Note: the PDK is modified. The flow below ran on ASAP7 with modified .lib files, in which the cells' delays, pin capacitances and power were randomly rescaled. The results are therefore not those of the original ASAP7. The other PDK files (.lef, .gds, wire RC) are unchanged.

### src/rtl/tof_focal_sequencer.sv
// -----------------------------------------------------------------------------
// tof_focal_sequencer
//
// Purpose:
//   Feeds the focal-point accumulation stage. Pops transducer A and B echo
//   samples from their FIFOs in lockstep and counts the sample index. It looks
//   up each sample's time-of-flight focal-point index in two runtime-loaded
//   LUTs (one per transducer). It then presents {sample, focal point} pairs
//   with a valid strobe. One acquisition of N_SAMPLES runs per start pulse.
//
// Ports:
//   Clk, reset                 clock (rising edge), async active-high reset
//   start, abort               acquisition control
//   fifo_A_data, fifo_B_data   FIFO read data, valid the cycle after a pop
//   fifo_empty_A, fifo_empty_B FIFO empty flags
//   lut_wr_en/sel/addr/data    LUT load port (IDLE only; sel 0 = A, 1 = B)
//   rd_en_A, rd_en_B           FIFO pops (combinational, always equal)
//   sample_A/B, focal_A/B      output pair, qualified by out_valid
//   out_valid, busy, done      status strobes
//   sample_count               samples popped in current/last acquisition
//
// State  | meaning
// -------+------------------------------------------------------------
// IDLE   | waiting for start; LUT writes accepted
// RUN    | popping both FIFOs whenever both are non-empty
// FLUSH  | last sample being presented; done follows in IDLE
// -----------------------------------------------------------------------------
module tof_focal_sequencer #(
    parameter int WIDTH     = 3,
    parameter int PTR_LEN   = 4,
    parameter int N_SAMPLES = 16,
    parameter int SAMP_LEN  = 4
) (
    input  logic                Clk,
    input  logic                reset,
    input  logic                start,
    input  logic                abort,
    input  logic [WIDTH-1:0]    fifo_A_data,
    input  logic [WIDTH-1:0]    fifo_B_data,
    input  logic                fifo_empty_A,
    input  logic                fifo_empty_B,
    input  logic                lut_wr_en,
    input  logic                lut_wr_sel,
    input  logic [SAMP_LEN-1:0] lut_wr_addr,
    input  logic [PTR_LEN-1:0]  lut_wr_data,
    output logic                rd_en_A,
    output logic                rd_en_B,
    output logic [WIDTH-1:0]    sample_A,
    output logic [WIDTH-1:0]    sample_B,
    output logic [PTR_LEN-1:0]  focal_A,
    output logic [PTR_LEN-1:0]  focal_B,
    output logic                out_valid,
    output logic                busy,
    output logic                done,
    output logic [SAMP_LEN-1:0] sample_count
);

    localparam int DEPTH = 2 ** SAMP_LEN;
    // The count must be able to reach N_SAMPLES itself, hence one extra bit.
    localparam logic [SAMP_LEN:0] C_N_SAMPLES = (SAMP_LEN + 1)'(N_SAMPLES);
    localparam logic [SAMP_LEN:0] C_ONE       = (SAMP_LEN + 1)'(1);

    typedef enum logic [1:0] {
        ST_IDLE  = 2'd0,
        ST_RUN   = 2'd1,
        ST_FLUSH = 2'd2
    } state_t;

    state_t              r_state;
    logic [SAMP_LEN:0]   r_count;
    logic                r_valid;
    logic                r_done;
    logic                r_busy;
    logic [WIDTH-1:0]    r_hold_a;
    logic [WIDTH-1:0]    r_hold_b;
    logic [PTR_LEN-1:0]  r_focal_a;
    logic [PTR_LEN-1:0]  r_focal_b;
    logic [PTR_LEN-1:0]  r_lut_a [DEPTH];
    logic [PTR_LEN-1:0]  r_lut_b [DEPTH];

    logic                w_pop;
    logic                w_lut_we;
    logic [SAMP_LEN:0]   w_count_nxt;
    logic [SAMP_LEN-1:0] w_idx;

    // Both FIFOs pop together or not at all; abort suppresses the pop.
    assign w_pop       = (r_state == ST_RUN) & ~fifo_empty_A & ~fifo_empty_B & ~abort;
    assign w_lut_we    = lut_wr_en & (r_state == ST_IDLE);
    assign w_count_nxt = r_count + C_ONE;
    assign w_idx       = r_count[SAMP_LEN-1:0];

    always_ff @(posedge Clk or posedge reset) begin
        if (reset) begin
            r_state   <= ST_IDLE;
            r_count   <= '0;
            r_valid   <= 1'b0;
            r_done    <= 1'b0;
            r_busy    <= 1'b0;
            r_hold_a  <= '0;
            r_hold_b  <= '0;
            r_focal_a <= '0;
            r_focal_b <= '0;
            for (int i = 0; i < DEPTH; i++) begin
                r_lut_a[i] <= '0;
                r_lut_b[i] <= '0;
            end
        end else begin
            r_valid <= w_pop;
            r_done  <= 1'b0;

            // FIFO data is only present during the valid cycle; keep a copy
            // so the outputs hold afterwards.
            if (r_valid) begin
                r_hold_a <= fifo_A_data;
                r_hold_b <= fifo_B_data;
            end

            if (w_pop) begin
                r_count   <= w_count_nxt;
                r_focal_a <= r_lut_a[w_idx];
                r_focal_b <= r_lut_b[w_idx];
            end

            if (w_lut_we) begin
                if (lut_wr_sel) begin
                    r_lut_b[lut_wr_addr] <= lut_wr_data;
                end else begin
                    r_lut_a[lut_wr_addr] <= lut_wr_data;
                end
            end

            case (r_state)
                ST_IDLE: begin
                    if (!abort && start) begin
                        r_state <= ST_RUN;
                        r_busy  <= 1'b1;
                        r_count <= '0;
                    end
                end
                ST_RUN: begin
                    if (abort) begin
                        r_state <= ST_IDLE;
                        r_busy  <= 1'b0;
                    end else if (w_pop && (w_count_nxt == C_N_SAMPLES)) begin
                        r_state <= ST_FLUSH;
                        r_busy  <= 1'b0;
                    end
                end
                ST_FLUSH: begin
                    r_state <= ST_IDLE;
                    r_done  <= ~abort;
                end
                default: begin
                    r_state <= ST_IDLE;
                    r_busy  <= 1'b0;
                end
            endcase
        end
    end

    assign rd_en_A      = w_pop;
    assign rd_en_B      = w_pop;
    assign sample_A     = r_valid ? fifo_A_data : r_hold_a;
    assign sample_B     = r_valid ? fifo_B_data : r_hold_b;
    assign focal_A      = r_focal_a;
    assign focal_B      = r_focal_b;
    assign out_valid    = r_valid;
    assign busy         = r_busy;
    assign done         = r_done;
    assign sample_count = r_count[SAMP_LEN-1:0];

endmodule

### config.mk
export PLATFORM = asap7
export DESIGN_NAME = tof_focal_sequencer
export DESIGN_NICKNAME = d
export VERILOG_FILES = /design/src/rtl/tof_focal_sequencer.sv
export SDC_FILE = /design/constraint.sdc
export NUM_CORES = 1
export LEC_CHECK = 0
export BC_NLDM_LIB_FILES = /design/modified/asap7sc7p5t_AO_RVT_FF_nldm_211120.lib /design/modified/asap7sc7p5t_INVBUF_RVT_FF_nldm_220122.lib /design/modified/asap7sc7p5t_OA_RVT_FF_nldm_211120.lib /design/modified/asap7sc7p5t_SIMPLE_RVT_FF_nldm_211120.lib /design/modified/asap7sc7p5t_SEQ_RVT_FF_nldm_220123.lib
export BUFFER_PORTS_ARGS = -buffer_cell BUFx2_ASAP7_75t_R
export CORE_ASPECT_RATIO = 1.4
export CORE_MARGIN = 1.2
export CORE_UTILIZATION = 55
export CORNER = BC
export DETAILED_ROUTE_END_ITERATION = 8
export PLACE_DENSITY = 0.83
export RECOVER_POWER = 50
export SLEW_MARGIN = 20
export SYNTH_ARGS = -nofsm -noshare
export SYNTH_HDL_FRONTEND = slang
export SYNTH_SLANG_ARGS = --single-unit
### constraint.sdc
# times in ps, capacitances in fF
create_clock -name Clk -period 620 [get_ports Clk]
set_input_delay 93 -clock Clk [delete_from_list [all_inputs] [get_ports Clk]]
set_output_delay 93 -clock Clk [all_outputs]
set_load 2 [all_outputs]
### asap7_excerpts/config.mk
# From asap7/config.mk (excerpt)
# A value set with ?= is a default, which the design's own settings replace.
export DONT_USE_CELLS          = *x1p*_ASAP7* *xp*_ASAP7*
export DONT_USE_CELLS          += SDF* ICG*
export PLACE_DENSITY ?= 0.60
export MIN_ROUTING_LAYER       ?= M2
export MIN_CLK_ROUTING_LAYER   ?= M4
export MAX_ROUTING_LAYER       ?= M7
### asap7_excerpts/tech.lef
# From asap7/lef/asap7_tech_1x_201209.lef (excerpt)
LAYER M1
  TYPE ROUTING ;
  DIRECTION VERTICAL ;
  PITCH 0.036 ;
  WIDTH 0.018 ;
END M1
LAYER M2
  TYPE ROUTING ;
  DIRECTION HORIZONTAL ;
  WIDTH 0.018 ;
  PITCH 0.045 0.036 ;
END M2
LAYER M3
  TYPE ROUTING ;
  DIRECTION VERTICAL ;
  PITCH 0.036 ;
  WIDTH 0.018 ;
END M3
LAYER M4
  TYPE ROUTING ;
  DIRECTION HORIZONTAL ;
  PITCH 0.048 ;
  WIDTH 0.024 ;
END M4
LAYER M5
  TYPE ROUTING ;
  DIRECTION VERTICAL ;
  PITCH 0.048 ;
  WIDTH 0.024 ;
END M5
LAYER M6
  TYPE ROUTING ;
  DIRECTION HORIZONTAL ;
  PITCH 0.064 ;
  WIDTH 0.032 ;
END M6
LAYER M7
  TYPE ROUTING ;
  DIRECTION VERTICAL ;
  PITCH 0.064 ;
  WIDTH 0.032 ;
  TYPE ROUTING ;
  DIRECTION VERTICAL ;
END M7
# From asap7/lef/asap7sc7p5t_28_R_1x_220121a.lef (excerpt)
SITE asap7sc7p5t
  CLASS CORE ;
  SIZE 0.054 BY 0.270 ;
END asap7sc7p5t
### asap7_excerpts/setRC.tcl
# From asap7/setRC.tcl (excerpt)
# Resistance in kohm and capacitance in fF, per um of wire. Final timing uses extracted values instead.
set_layer_rc -layer M2 -resistance 4.62311E-02 -capacitance 1.84542E-01
set_layer_rc -layer M3 -resistance 3.63251E-02 -capacitance 1.53955E-01
set_layer_rc -layer M4 -resistance 2.03083E-02 -capacitance 1.89434E-01
set_layer_rc -layer M5 -resistance 1.93005E-02 -capacitance 1.71593E-01
set_layer_rc -layer M6 -resistance 1.18619E-02 -capacitance 1.76146E-01
set_layer_rc -layer M7 -resistance 1.25311E-02 -capacitance 1.47030E-01
set_wire_rc -signal -resistance 3.23151E-02 -capacitance 1.73323E-01
set_wire_rc -clock -resistance 5.13971E-02 -capacitance 1.44549E-01
### asap7_excerpts/modified/cells.lib
/* modified .lib: these are not the original PDK's values */
/* An excerpt, not the whole library; the values are the modified ones that the flow read. It holds,
   for a selection of cell families, the type with the most total area after synthesis (run 1). It
   also covers part of the worst setup path after synthesis (run 1). Delay tables are given for some
   arcs of that path, cut to the rows and columns near its slews and loads. Further tables are
   examples, with their first few index points only. Units and nominal conditions, the same in each
   file, are given once. Other cells, attributes and tables are omitted. */
/* /design/modified/asap7sc7p5t_AO_RVT_FF_nldm_211120.lib (modified) */
library (asap7sc7p5t_AO_RVT_FF_nldm_211120) {
  delay_model : table_lookup;
  capacitive_load_unit (1,ff);
  leakage_power_unit : "1pW";
  time_unit : "1ps";
  voltage_unit : "1V";
  nom_voltage : 0.77;
  lu_table_template (delay_template_7x7_x1) {
    variable_1 : input_net_transition;
    variable_2 : total_output_net_capacitance;
  }
  cell (AO21x1_ASAP7_75t_R) {
    area : 0.08748;
    leakage_power () {
      value : 46.7486;
    }
    pin (Y) {
      direction : output;
      function : "(A1 * A2) + (B)";
      timing () {
        related_pin : "A1";
        timing_sense : positive_unate;
        timing_type : combinational;
        cell_rise (delay_template_7x7_x1) {
          index_1 ("5, 10");
          index_2 ("0.72, 1.44, 2.88");
          values ( \
            "20.058, 23.7582, 30.386", \
            "21.4862, 25.1925, 31.8114" \
          );
        }
      }
    }
    pin (A1) {
      direction : input;
      capacitance : 0.78741;
    }
    pin (A2) {
      direction : input;
      capacitance : 0.8054;
    }
    pin (B) {
      direction : input;
      capacitance : 0.805768;
    }
  }
}
/* /design/modified/asap7sc7p5t_INVBUF_RVT_FF_nldm_220122.lib (modified) */
library (asap7sc7p5t_INVBUF_RVT_FF_nldm_211120) {
  lu_table_template (delay_template_7x7_x1) {
    variable_1 : input_net_transition;
    variable_2 : total_output_net_capacitance;
  }
  cell (BUFx2_ASAP7_75t_R) {
    area : 0.0729;
    leakage_power () {
      value : 55.6663;
    }
    pin (Y) {
      direction : output;
      function : "A";
      timing () {
        related_pin : "A";
        timing_sense : positive_unate;
        timing_type : combinational;
        cell_rise (delay_template_7x7_x1) {
          index_1 ("40, 80");
          index_2 ("1.44, 2.88");
          values ( \
            "35.3901, 39.4128", \
            "43.5266, 47.7726" \
          );
        }
        cell_fall (delay_template_7x7_x1) {
          index_1 ("20, 40");
          index_2 ("5.76, 11.52");
          values ( \
            "41.0861, 52.8122", \
            "49.6084, 61.4885" \
          );
        }
      }
    }
    pin (A) {
      direction : input;
      capacitance : 0.669369;
    }
  }
  cell (INVx1_ASAP7_75t_R) {
    area : 0.04374;
    leakage_power () {
      value : 28.7023;
    }
    pin (Y) {
      direction : output;
      function : "!A";
      timing () {
        related_pin : "A";
        timing_sense : negative_unate;
        timing_type : combinational;
        cell_rise (delay_template_7x7_x1) {
          index_1 ("20, 40");
          index_2 ("2.88, 5.76");
          values ( \
            "21.0573, 31.018", \
            "28.0873, 40.0973" \
          );
        }
      }
    }
    pin (A) {
      direction : input;
      capacitance : 1.03925;
    }
  }
}
/* /design/modified/asap7sc7p5t_OA_RVT_FF_nldm_211120.lib (modified) */
library (asap7sc7p5t_OA_RVT_FF_nldm_211120) {
  lu_table_template (delay_template_7x7_x1) {
    variable_1 : input_net_transition;
    variable_2 : total_output_net_capacitance;
  }
  power_lut_template (power_template_7x7_x1) {
    variable_1 : input_transition_time;
    variable_2 : total_output_net_capacitance;
  }
  cell (OA21x2_ASAP7_75t_R) {
    area : 0.10206;
    leakage_power () {
      value : 101.818;
    }
    pin (Y) {
      direction : output;
      function : "(A1 * B) + (A2 * B)";
      timing () {
        related_pin : "A1";
        timing_sense : positive_unate;
        timing_type : combinational;
        cell_rise (delay_template_7x7_x1) {
          index_1 ("5, 10, 20");
          index_2 ("1.44, 2.88, 5.76");
          values ( \
            "30.929, 35.9333, 44.5051", \
            "33.819, 38.8245, 47.3897", \
            "39.3599, 44.3138, 52.8616" \
          );
        }
      }
      internal_power () {
        related_pin : "B";
        when : "(!A1 * A2)";
        rise_power (power_template_7x7_x1) {
          index_1 ("5, 10, 20");
          index_2 ("1.44, 2.88");
          values ( \
            "0.338283, 0.353938", \
            "0.329091, 0.343707", \
            "0.321681, 0.33214" \
          );
        }
      }
    }
    pin (A1) {
      direction : input;
      capacitance : 0.853333;
    }
    pin (A2) {
      direction : input;
      capacitance : 0.894916;
    }
    pin (B) {
      direction : input;
      capacitance : 0.878123;
    }
  }
}
/* /design/modified/asap7sc7p5t_SIMPLE_RVT_FF_nldm_211120.lib (modified) */
library (asap7sc7p5t_SIMPLE_RVT_FF_nldm_250407) {
  lu_table_template (delay_template_7x7) {
    variable_1 : input_net_transition;
    variable_2 : total_output_net_capacitance;
  }
  power_lut_template (power_template_7x7) {
    variable_1 : input_transition_time;
    variable_2 : total_output_net_capacitance;
  }
  cell (AND2x2_ASAP7_75t_R) {
    area : 0.08748;
    cell_leakage_power : 91.3895;
    leakage_power () {
      value : 91.3895;
    }
    pin (Y) {
      direction : output;
      function : "(A * B)";
      timing () {
        related_pin : "A";
        timing_sense : positive_unate;
        timing_type : combinational;
        cell_rise (delay_template_7x7) {
          index_1 ("5, 10");
          index_2 ("1.44, 2.88, 5.76");
          values ( \
            "17.5918, 20.604, 25.8001", \
            "18.766, 21.7753, 26.9646" \
          );
        }
      }
    }
    pin (A) {
      direction : input;
      capacitance : 0.842635;
    }
    pin (B) {
      direction : input;
      capacitance : 0.859746;
    }
  }
  cell (NAND2x1_ASAP7_75t_R) {
    area : 0.08748;
    cell_leakage_power : 79.5949;
    leakage_power () {
      value : 79.5949;
    }
    pin (Y) {
      direction : output;
      function : "(!A) + (!B)";
      timing () {
        related_pin : "A";
        timing_sense : negative_unate;
        timing_type : combinational;
        cell_rise (delay_template_7x7) {
          index_1 ("5, 10, 20");
          index_2 ("0.72, 1.44, 2.88");
          values ( \
            "7.91004, 9.95234, 13.9223", \
            "9.58186, 11.6364, 15.6333", \
            "12.5402, 14.9847, 19.1393" \
          );
        }
      }
      internal_power () {
        related_pin : "B";
        rise_power (power_template_7x7) {
          index_1 ("5, 10");
          index_2 ("0.72, 1.44, 2.88");
          values ( \
            "0.235683, 0.257677, 0.277802", \
            "0.214957, 0.234039, 0.256235" \
          );
        }
      }
    }
    pin (A) {
      direction : input;
      capacitance : 1.17609;
    }
    pin (B) {
      direction : input;
      capacitance : 1.1778;
    }
  }
  cell (NOR2x1_ASAP7_75t_R) {
    area : 0.08748;
    cell_leakage_power : 25.2301;
    leakage_power () {
      value : 25.2301;
    }
    pin (Y) {
      direction : output;
      function : "(!A * !B)";
      timing () {
        related_pin : "A";
        timing_sense : negative_unate;
        timing_type : combinational;
        cell_rise (delay_template_7x7) {
          index_1 ("5, 10, 20");
          index_2 ("0.72, 1.44, 2.88");
          values ( \
            "10.3653, 13.2512, 18.8955", \
            "12.2271, 15.2051, 20.8777", \
            "14.6258, 18.1763, 24.4795" \
          );
        }
      }
    }
    pin (A) {
      direction : input;
      capacitance : 1.29643;
    }
    pin (B) {
      direction : input;
      capacitance : 1.31399;
    }
  }
  cell (OR4x1_ASAP7_75t_R) {
    area : 0.10206;
    cell_leakage_power : 38.9254;
    leakage_power () {
      value : 38.9254;
    }
    pin (Y) {
      direction : output;
      function : "(A) + (B) + (C) + (D)";
    }
    pin (A) {
      direction : input;
      capacitance : 0.801455;
    }
    pin (B) {
      direction : input;
      capacitance : 0.748647;
    }
    pin (C) {
      direction : input;
      capacitance : 0.747047;
    }
    pin (D) {
      direction : input;
      capacitance : 0.76914;
    }
  }
  cell (OR5x2_ASAP7_75t_R) {
    area : 0.13122;
    pin (Y) {
      direction : output;
      function : "(A) + (B) + (C) + (D) + (E)";
      timing () {
        related_pin : "A";
        timing_sense : positive_unate;
        timing_type : combinational;
        cell_fall (delay_template_7x7) {
          index_1 ("20, 40");
          index_2 ("2.88, 5.76");
          values ( \
            "46.629, 53.4491", \
            "53.0575, 59.8602" \
          );
        }
      }
    }
    pin (A) {
      direction : input;
      capacitance : 0.692061;
    }
    pin (B) {
      direction : input;
      capacitance : 0.637502;
    }
    pin (C) {
      direction : input;
      capacitance : 0.635076;
    }
    pin (D) {
      direction : input;
      capacitance : 0.634925;
    }
    pin (E) {
      direction : input;
      capacitance : 0.686132;
    }
  }
  cell (TIEHIx1_ASAP7_75t_R) {
    area : 0.04374;
    cell_leakage_power : 0.735119;
    leakage_power () {
      value : 0.735119;
    }
    pin (H) {
      direction : output;
      function : "1";
    }
  }
  cell (XNOR2x2_ASAP7_75t_R) {
    area : 0.16038;
    cell_leakage_power : 114.23;
    leakage_power () {
      value : 114.23;
    }
    pin (Y) {
      direction : output;
      function : "(A * B) + (!A * !B)";
      timing () {
        related_pin : "A";
        timing_sense : non_unate;
        timing_type : combinational;
        cell_rise (delay_template_7x7) {
          index_1 ("5, 10, 20");
          index_2 ("1.44, 2.88");
          values ( \
            "29.0294, 32.2038", \
            "30.647, 33.8289", \
            "33.4781, 36.6559" \
          );
        }
      }
    }
    pin (A) {
      direction : input;
      capacitance : 1.21211;
    }
    pin (B) {
      direction : input;
      capacitance : 1.13606;
    }
  }
}
/* /design/modified/asap7sc7p5t_SEQ_RVT_FF_nldm_220123.lib (modified) */
library (asap7sc7p5t_SEQ_RVT_FF_nldm_220123) {
  lu_table_template (delay_template_7x7) {
    variable_1 : input_net_transition;
    variable_2 : total_output_net_capacitance;
  }
  power_lut_template (passive_power_template_7x1) {
    variable_1 : input_transition_time;
  }
  cell (DFFASRHQNx1_ASAP7_75t_R) {
    area : 0.37908;
    leakage_power () {
      value : 101.056;
    }
    pin (QN) {
      direction : output;
      function : "IQN";
      timing () {
        related_pin : "CLK";
        timing_sense : non_unate;
        timing_type : rising_edge;
        cell_rise (delay_template_7x7) {
          index_1 ("5, 10");
          index_2 ("1.44, 2.88, 5.76");
          values ( \
            "66.7851, 76.4039, 92.3726", \
            "69.3016, 78.9251, 94.8905" \
          );
        }
      }
    }
    pin (CLK) {
      direction : input;
      capacitance : 0.603782;
      internal_power () {
        when : "(!D * !RESETN * !SETN * !QN)";
        rise_power (passive_power_template_7x1) {
          index_1 ("5, 10");
          values ( \
            "0.431505, 0.425261" \
          );
        }
      }
    }
    pin (D) {
      direction : input;
      capacitance : 0.748115;
    }
    pin (RESETN) {
      direction : input;
      capacitance : 0.963491;
    }
    pin (SETN) {
      direction : input;
      capacitance : 1.39735;
    }
    ff (IQN,IQNN) {
      clear : "!SETN";
      clocked_on : "CLK";
      next_state : "!D";
      preset : "!RESETN";
    }
  }
}
The following results are with the modified .lib, not the original.
# Cells and area after synthesis (run 1), for the excerpt's cell types
[synth_cells_by_type]
columns = ["cell", "n", "area_um2"]
rows = [
  ["DFFASRHQNx1", 152, 57.620],
  ["NAND2x1", 169, 14.784],
  ["OA21x2", 128, 13.064],
  ["AO21x1", 66, 5.774],
  ["INVx1", 71, 3.106],
  ["AND2x2", 30, 2.624],
  ["BUFx2", 35, 2.552],
  ["OR4x1", 10, 1.021],
  ["NOR2x1", 5, 0.437],
  ["XNOR2x2", 1, 0.160],
  ["OR5x2", 1, 0.131],
  ["TIEHIx1", 1, 0.044],
  ["other types (18)", 120, 13.749],
  ["all cells", 789, 115.065],
]

# Cell delays on the worst setup path before layout (run 1)
# Ideal clock, no wire load.
[synth_launch]
kind = "flip-flop to output port"
launch_clk_at_ps = 0.0
[synth_arcs]
columns = ["cell", "arc", "edges", "input_transition_ps", "fanout", "load_fF", "cell_delay_ps", "t_out_ps"]
rows = [
  ["DFFASRHQNx1", "CLK->QN", "rise->rise", 0.0, 5, 5.59, 88.9, 88.9],
  ["INVx2", "A->Y", "rise->fall", 70.7, 3, 2.46, 18.1, 107.0],
  ["OR5x2", "A->Y", "fall->fall", 24.5, 6, 5.44, 54.1, 161.1],
  ["BUFx2", "A->Y", "fall->fall", 30.3, 10, 7.20, 48.4, 209.5],
  ["INVx1", "A->Y", "fall->rise", 36.1, 4, 4.19, 32.0, 241.5],
  ["BUFx2", "A->Y", "rise->rise", 42.4, 1, 2.00, 37.4, 279.0],
]
[synth_path_end]
t_arrival_ps = 279.0
t_required_ps = 527.0
path_slack_ps = 248.0

The following results are with the modified .lib, not the original.
==> results of run 1 <==
[worst max-delay path: stages (launching register included)]
cell,delay (ps)
DFFASRHQNx1,109
INVx2,21
OR5x1,84
INVx1,51
BUFx2,43
[placed cells by master (no fill, tap or decap), types with 2 or more instances in the layout]
master         n
AND2x2        30
AND3x1        13
AND4x1         3
AND5x1         3
AO21x1        66
AO221x1        8
AOI22x1        8
BUFx10        16
BUFx2         53
BUFx3          2
DFFASRHQNx1  152
INVx1         71
INVx2          2
INVx4          8
INVx5          3
INVx6          3
NAND2x1      169
NOR2x1         5
OA211x2       49
OA21x2       128
OAI21x1        9
OR2x2          2
OR3x1          6
OR4x1         10
OR5x1          2
TIEHIx1      152
[flip-flops by register name (all words and copies together), names as in the netlist]
register,count
busy,1
done,1
focal_A,4
focal_B,4
out_valid,1
r_count,5
r_hold_a,3
r_hold_b,3
r_lut_a,64
r_lut_b,64
r_state,2
[final timing paths]
path / startpoint / endpoint / slack [ps] / depth (start not counted)
max in group asynchronous: reset / r_lut_b[19] / 198 / 3
worst min-delay path: fifo_B_data[2] / r_hold_b[2] / 12 / 4
min in group asynchronous: reset / r_hold_b[0] / 78 / 2
worst min register to register: r_hold_a[2] / r_hold_a[2] / 72 / 1
worst max register to register: r_state[1] / focal_A[2] / 159 / 5
worst max-delay path: r_state[1] / rd_en_B / 91 / 4
[through the flow]
| step | util [%] | total power (W) |
|---|---|---|
| 2_1_floorplan | - | 0.001006 |
| 6_report | 64.09 | 0.001519 |
| 3_3_place_gp | 61.46 | 0.001039 |
| 5_1_grt | 64.09 | 0.001552 |
| 4_1_cts | 64.14 | 0.001515 |
| 3_5_place_dp | 61.46 | 0.001043 |
[kinds of logic (layout without fill, tap and decap cells)]
group           Yosys count  in the layout
buf+inv                 122            162
other cells               1            152
simple gates            244            244
xor+xnor                  1              1
compound gates          269            269
flops                   152            152
[timing repair]
| item | CTS | global route |
|---|---|---|
| hold buffers | 6 | 1 |
| setup buffers | 0 | 0 |
| endpoints found under the hold margin | 6 | 1 |
[cell type report]
cell class	count	area [sq um]
Inverter	74	3.310
Clock inverter	13	1.268
Tap cell	124	3.616
Multi-Input combinational cell	514	49.95
Fill cell	1093	73.05
Tie cell	152	6.648
Timing Repair Buffer	56	4.184
Clock buffer	19	3.747
Sequential cell	152	57.62
[where the power goes]
group,switching (W),internal [W],leakage [nW]
logic,0.000186,0.000228,38.1
registers,0.0000549,0.000567,9.74
clock network,0.000202,0.000282,3.15
total,0.000443,0.00108,51.0
[per-layer routing]
layer  vias to the layer above  routed length [um]  share of wire (%)  track usage, %
M5                           2                  46                1.9           2.337
M3                         587                1263                 53           22.25
M1                        2861                   -                  -               -
M2                        4565                 790                 33           22.83
M4                          53                 267                 11           2.476
M7                           -                   0                  0               0
M6                           0                   0                  0               0
==> metrics, run 1 <==
top_reg_cell synth DFFASRHQNx1; buffers added on ports 44; Area growth syn-to-layout 13.28%; worst-skew pair later-pin latency 123 ps; Slew headroom -74.34%; outcome complete, but fails checks; CP max FO 15; share of layout cells above drive strength 1 30.82%; CTS tree done; Pre-Repair DR Iteration Count 4; hold slack final 11.63 ps; total track usage 10.24%; Routed Wire Length 2369 um; Req. time, crit path 527 ps; # IOs 45; cell area after layout 130.3 sq um; GR Overflow Total 0; Post-route DRC 0; sequential area share after synthesis 50.08%; ranking of synthesized cells by area DFFASRHQNx1 (50%), NAND2x1 (13%), OA21x2 (11%); Post-Syn Area 115.1 sq um; Avg Synthesized Cell Area 0.1458 sq um; Layout Nets 989; placed wire-length estimate 1582 um; Detail Route Antenna Nets 0; Die X 14.62 um; Mapped Cells 789; Crit Path Category flop to output pin; setup TNS 0 ps; Distinct cells, synth 30; global-route wire length before repair 3728 um; via count 8068; H-tree depth 4; root buf cell BUFx4; Worst Setup Start Kind flop; row cnt 62; vias in the first global route 7174; #FFs+latches synth 152; Final Hold Fails 0; post_cts resized 0; setup violators final 0; peak supply drop 4.247 mV; power per cell area 11660 mW/mm^2; worst-case clock skew 8.354 ps; CTS clk-pin slew, worst paths 26 ps; largest net degree at the start of global routing 95; count leader, synth NAND2x1; failing checks max-capacitance violations, max-slew violations; Critical Path AT 436 ps; TritonCTS buffer count 17; drt wl/cell 2.146 um; Worst Setup End Kind output pin; area share of the leading cell type in the synthesized netlist 50.08%; pre-CTS setup slack 215.9 ps; ratio of final minimum period to clock period 85.31%; final worst path period need 528.9 ps; CORE AREA 203.4 sq um; post-synthesis xor/xnor area fraction 0.1394%; Leak 50.95 nW; dpl cells 1065; die height 19.51 um; non-filler instance count after layout 1104; RSZ-0062 raised after global routing false; highest clock rate 1891 MHz; synth cell count leaders NAND2x1 (169), DFFASRHQNx1 (152), OA21x2 (128); ys async rst share 100.0%; buffer levels on the longest clock path 2; Placed Area 125.0 sq um; main combinational cell family by area after synthesis compound AO/OA/AOI/OAI gates; post-synthesis compound-gate area fraction 24.38%; worst min-delay path class primary input to flop; CTS Sinks 152; slack of the critical path 91.10 ps; antenna cell count 0; Vias per Instance 7.308; Starting Density 56.57%; Worst Tran Pin Value 557.9 ps; Max Slew Vio Count 114; Die ar. 285.4 sq um; Max-Cap Viols 1; area share of and/or/nand/nor cells after synthesis 18.91%; Yosys warning total 1; post-synthesis adder-cell area fraction 0%; routability congestion estimate 0.5720; First DRT Iteration DRCs 278; Yosys top cell by area DFFASRHQNx1
Power figures use the tool's default switching activity.
==> inputs of run 2 (changes only) <==
==> constraint.sdc (replaced) <==
# times in ps, capacitances in fF
create_clock -name Clk -period 567 [get_ports Clk]
set_input_delay 85.05 -clock Clk [delete_from_list [all_inputs] [get_ports Clk]]
set_output_delay 85.05 -clock Clk [all_outputs]
set_load 2 [all_outputs]
The following results are with the modified .lib, not the original.
==> run 2 against run 1 <==
  * The run now ends clean
  * Total power rose by 7.0%
  * Register-to-register slack got worse by 48 ps
  * First-iteration DRC count fell by 23%
  * Core utilization rose by 0.065 points
  * Worst hold slack got worse by 2.5 ps
  * Sequential cell count did not move
  * Global-route usage fell by 0.19 points
  * Largest power group unchanged
  * Die area did not move
  * Largest cell class unchanged
  * Non-clock buffer count rose by 7
  * Critical path type unchanged
==> metrics, run 2 (same netlist as run 1, synthesis figures left out) <==
Starting Density 56.57% (unchanged); Worst Setup End Kind output pin; Routed Wire Length 2313 um (-2.4%); post-layout util 64.15% (+0.065 points); total track usage 10.05% (-0.19 points); RSZ-0062 raised after global routing false; worst min-delay path class primary input to flop; outcome finished, final reports clean; critical path's largest stage delay 108 ps (about the same); routability congestion estimate 0.5798 (+1.4%); Layout Nets 996 (+0.71%); # IOs 45 (unchanged); highest clock rate 1951 MHz; vias in the first global route 7072 (-1.4%); global-route wire length before repair 3670 um (-1.6%); CTS clk-pin slew, worst paths 24 ps (-3 ps); ratio of final minimum period to clock period 90.41%; buffer levels on the longest clock path 2 (unchanged); Detail Route Antenna Nets 0 (unchanged); Leak 50.70 nW (-0.50%); top flop regs r_lut_a (64), r_lut_b (64), r_count (5); slack of the critical path 54.38 ps (-36.72 ps); row cnt 62 (unchanged); TritonCTS buffer count 17 (unchanged); CORE AREA 203.4 sq um (unchanged); peak supply drop 4.478 mV (+5.4%); Post-route DRC 0 (unchanged); Slew headroom 33.19% (+110 points); Die ar. 285.4 sq um (unchanged); via count 7861 (-2.6%); commonest non-fill, non-tap cells in the layout NAND2x1 (169), DFFASRHQNx1 (152), TIEHIx1 (152), OA21x2 (128), INVx1 (71); Req. time, crit path 482 ps (-45 ps); CP Cell Sequence INVx2, OR5x1, INVx1, BUFx2; critical path's top delay family buffers and inverters; commonest non-fill, non-tap cell in the layout NAND2x1; Area growth syn-to-layout 13.39%; CTS tree done; pre-CTS setup slack 147.4 ps (-68.51 ps); setup TNS 0 ps (unchanged); drt wl/cell 2.084 um (-2.9%); worst-skew pair later-pin latency 119 ps (-4 ps); buffers added on ports 44 (unchanged); Max-Cap Viols 0 (-1); CP bufs+invs 3 (unchanged); GR Overflow Total 0 (unchanged); final worst path period need 512.6 ps; placed wire-length estimate 1562 um (-1.3%); worst-case clock skew 6.582 ps (-1.772 ps); Worst Setup Start Kind flop; CP max FO 15 (unchanged); largest net degree at the start of global routing 69 (-27%); share of layout cells above drive strength 1 31.24% (+0.42 points); power per cell area 12460 mW/mm^2 (+6.9%); Die X 14.62 um (unchanged); Final Hold Fails 0 (unchanged); First DRT Iteration DRCs 214 (-23%); postcts setup bufs 0 (unchanged); Crit Path Category flop to output pin; antenna cell count 0 (unchanged); CTS Sinks 152 (unchanged); setup violators final 0 (unchanged); post_cts resized 0 (unchanged); root buf cell BUFx4; Pre-Repair DR Iteration Count 4 (unchanged); Worst Tran Pin Value 213.8 ps (-344.1 ps); filler cell count in the final layout 1130 (+3.4%); die height 19.51 um (unchanged); Vias per Instance 7.082 (-3.1%); Critical Path AT 428 ps (-8 ps); Max Slew Vio Count 0 (-100%); H-tree depth 4 (unchanged); Crit-path slowest cell DFFASRHQNx1
## run 2: changes by cell type in the layout (fill, tap and decap cells not counted)
cell	change
BUFx6f	-1
BUFx3	+2
BUFx4f	+3
BUFx2	+8
INVx5	-3
INVx2	+6
INVx4	-6
INVx6	-3
## run 2: worst paths after layout
check,end,startpoint,slack (ps),cells past startpoint
hold / removal,r_hold_a[1],fifo_A_data[1],9,4
min in group asynchronous,r_hold_b[0],reset,38,4
setup reg to reg,focal_A[1],r_state[1],111,5
hold reg to reg,r_hold_b[0],r_hold_b[0],72,1
max in group asynchronous,r_lut_b[19],reset,99,7
setup / recovery,rd_en_B,r_state[1],54,4
## run 2: metal layers
| layer | global-route usage [%] | vias to the layer above | wire length [um] | part of all wire [%] |
|---|---|---|---|---|
| M1 | - | 2874 | - | - |
| M2 | 22.97 | 4440 | 790 | 34 |
| M3 | 21.14 | 495 | 1223 | 53 |
| M4 | 2.407 | 52 | 243 | 11 |
| M5 | 2.660 | 0 | 55 | 2.4 |
| M6 | 0 | 0 | 0 | 0 |
| M7 | 0 | - | 0 | 0 |
## run 2: power by group
| group | total, W | switching (W) | internal, W |
|---|---|---|---|
| clock network | 0.000498 | 0.000179 | 0.000319 |
| registers | 0.000678 | 0.0000606 | 0.000617 |
| logic | 0.000451 | 0.000200 | 0.000250 |
## run 2: final cells by class
class / instances / area [sq um] / area share [%]
sequential: 152 / 57.62 / 44.16
multi-input combinational: 514 / 49.95 / 38.28
tie: 152 / 6.648 / 5.096
timing repair buffer: 63 / 4.651 / 3.565
clock buffer: 24 / 4.243 / 3.252
tap: 124 / 3.616 / 2.771
inverter: 74 / 3.310 / 2.537
clock inverter: 7 / 0.4374 / 0.3352
## run 2: through the flow
step | power [W] | instance area [sq um] | hold WS [ps] | instances
2_1_floorplan | 0.001101 | 121.7 | 71.84 | 940
3_3_place_gp | 0.001135 | 125.2 | 71.50 | 1068
3_5_place_dp | 0.001139 | 125.2 | 72.11 | 1068
4_1_cts | 0.001627 | 130.3 | 4.811 | 1106
5_1_grt | 0.001663 | 130.5 | 3.693 | 1110
6_report | 0.001626 | 130.5 | 9.099 | 1110
## run 2: timing repair
item	CTS	global route
endpoints found under the setup margin	0	0
hold endpoints to repair	7	16
hold buffers	7	2
## run 2: worst register-to-register path, stage by stage (launching register included)
cell and delay, ps:
DFFASRHQNx1 109, INVx2 27, OR5x1 69, NOR2x1 84
OA211x2 114, AO221x1 43
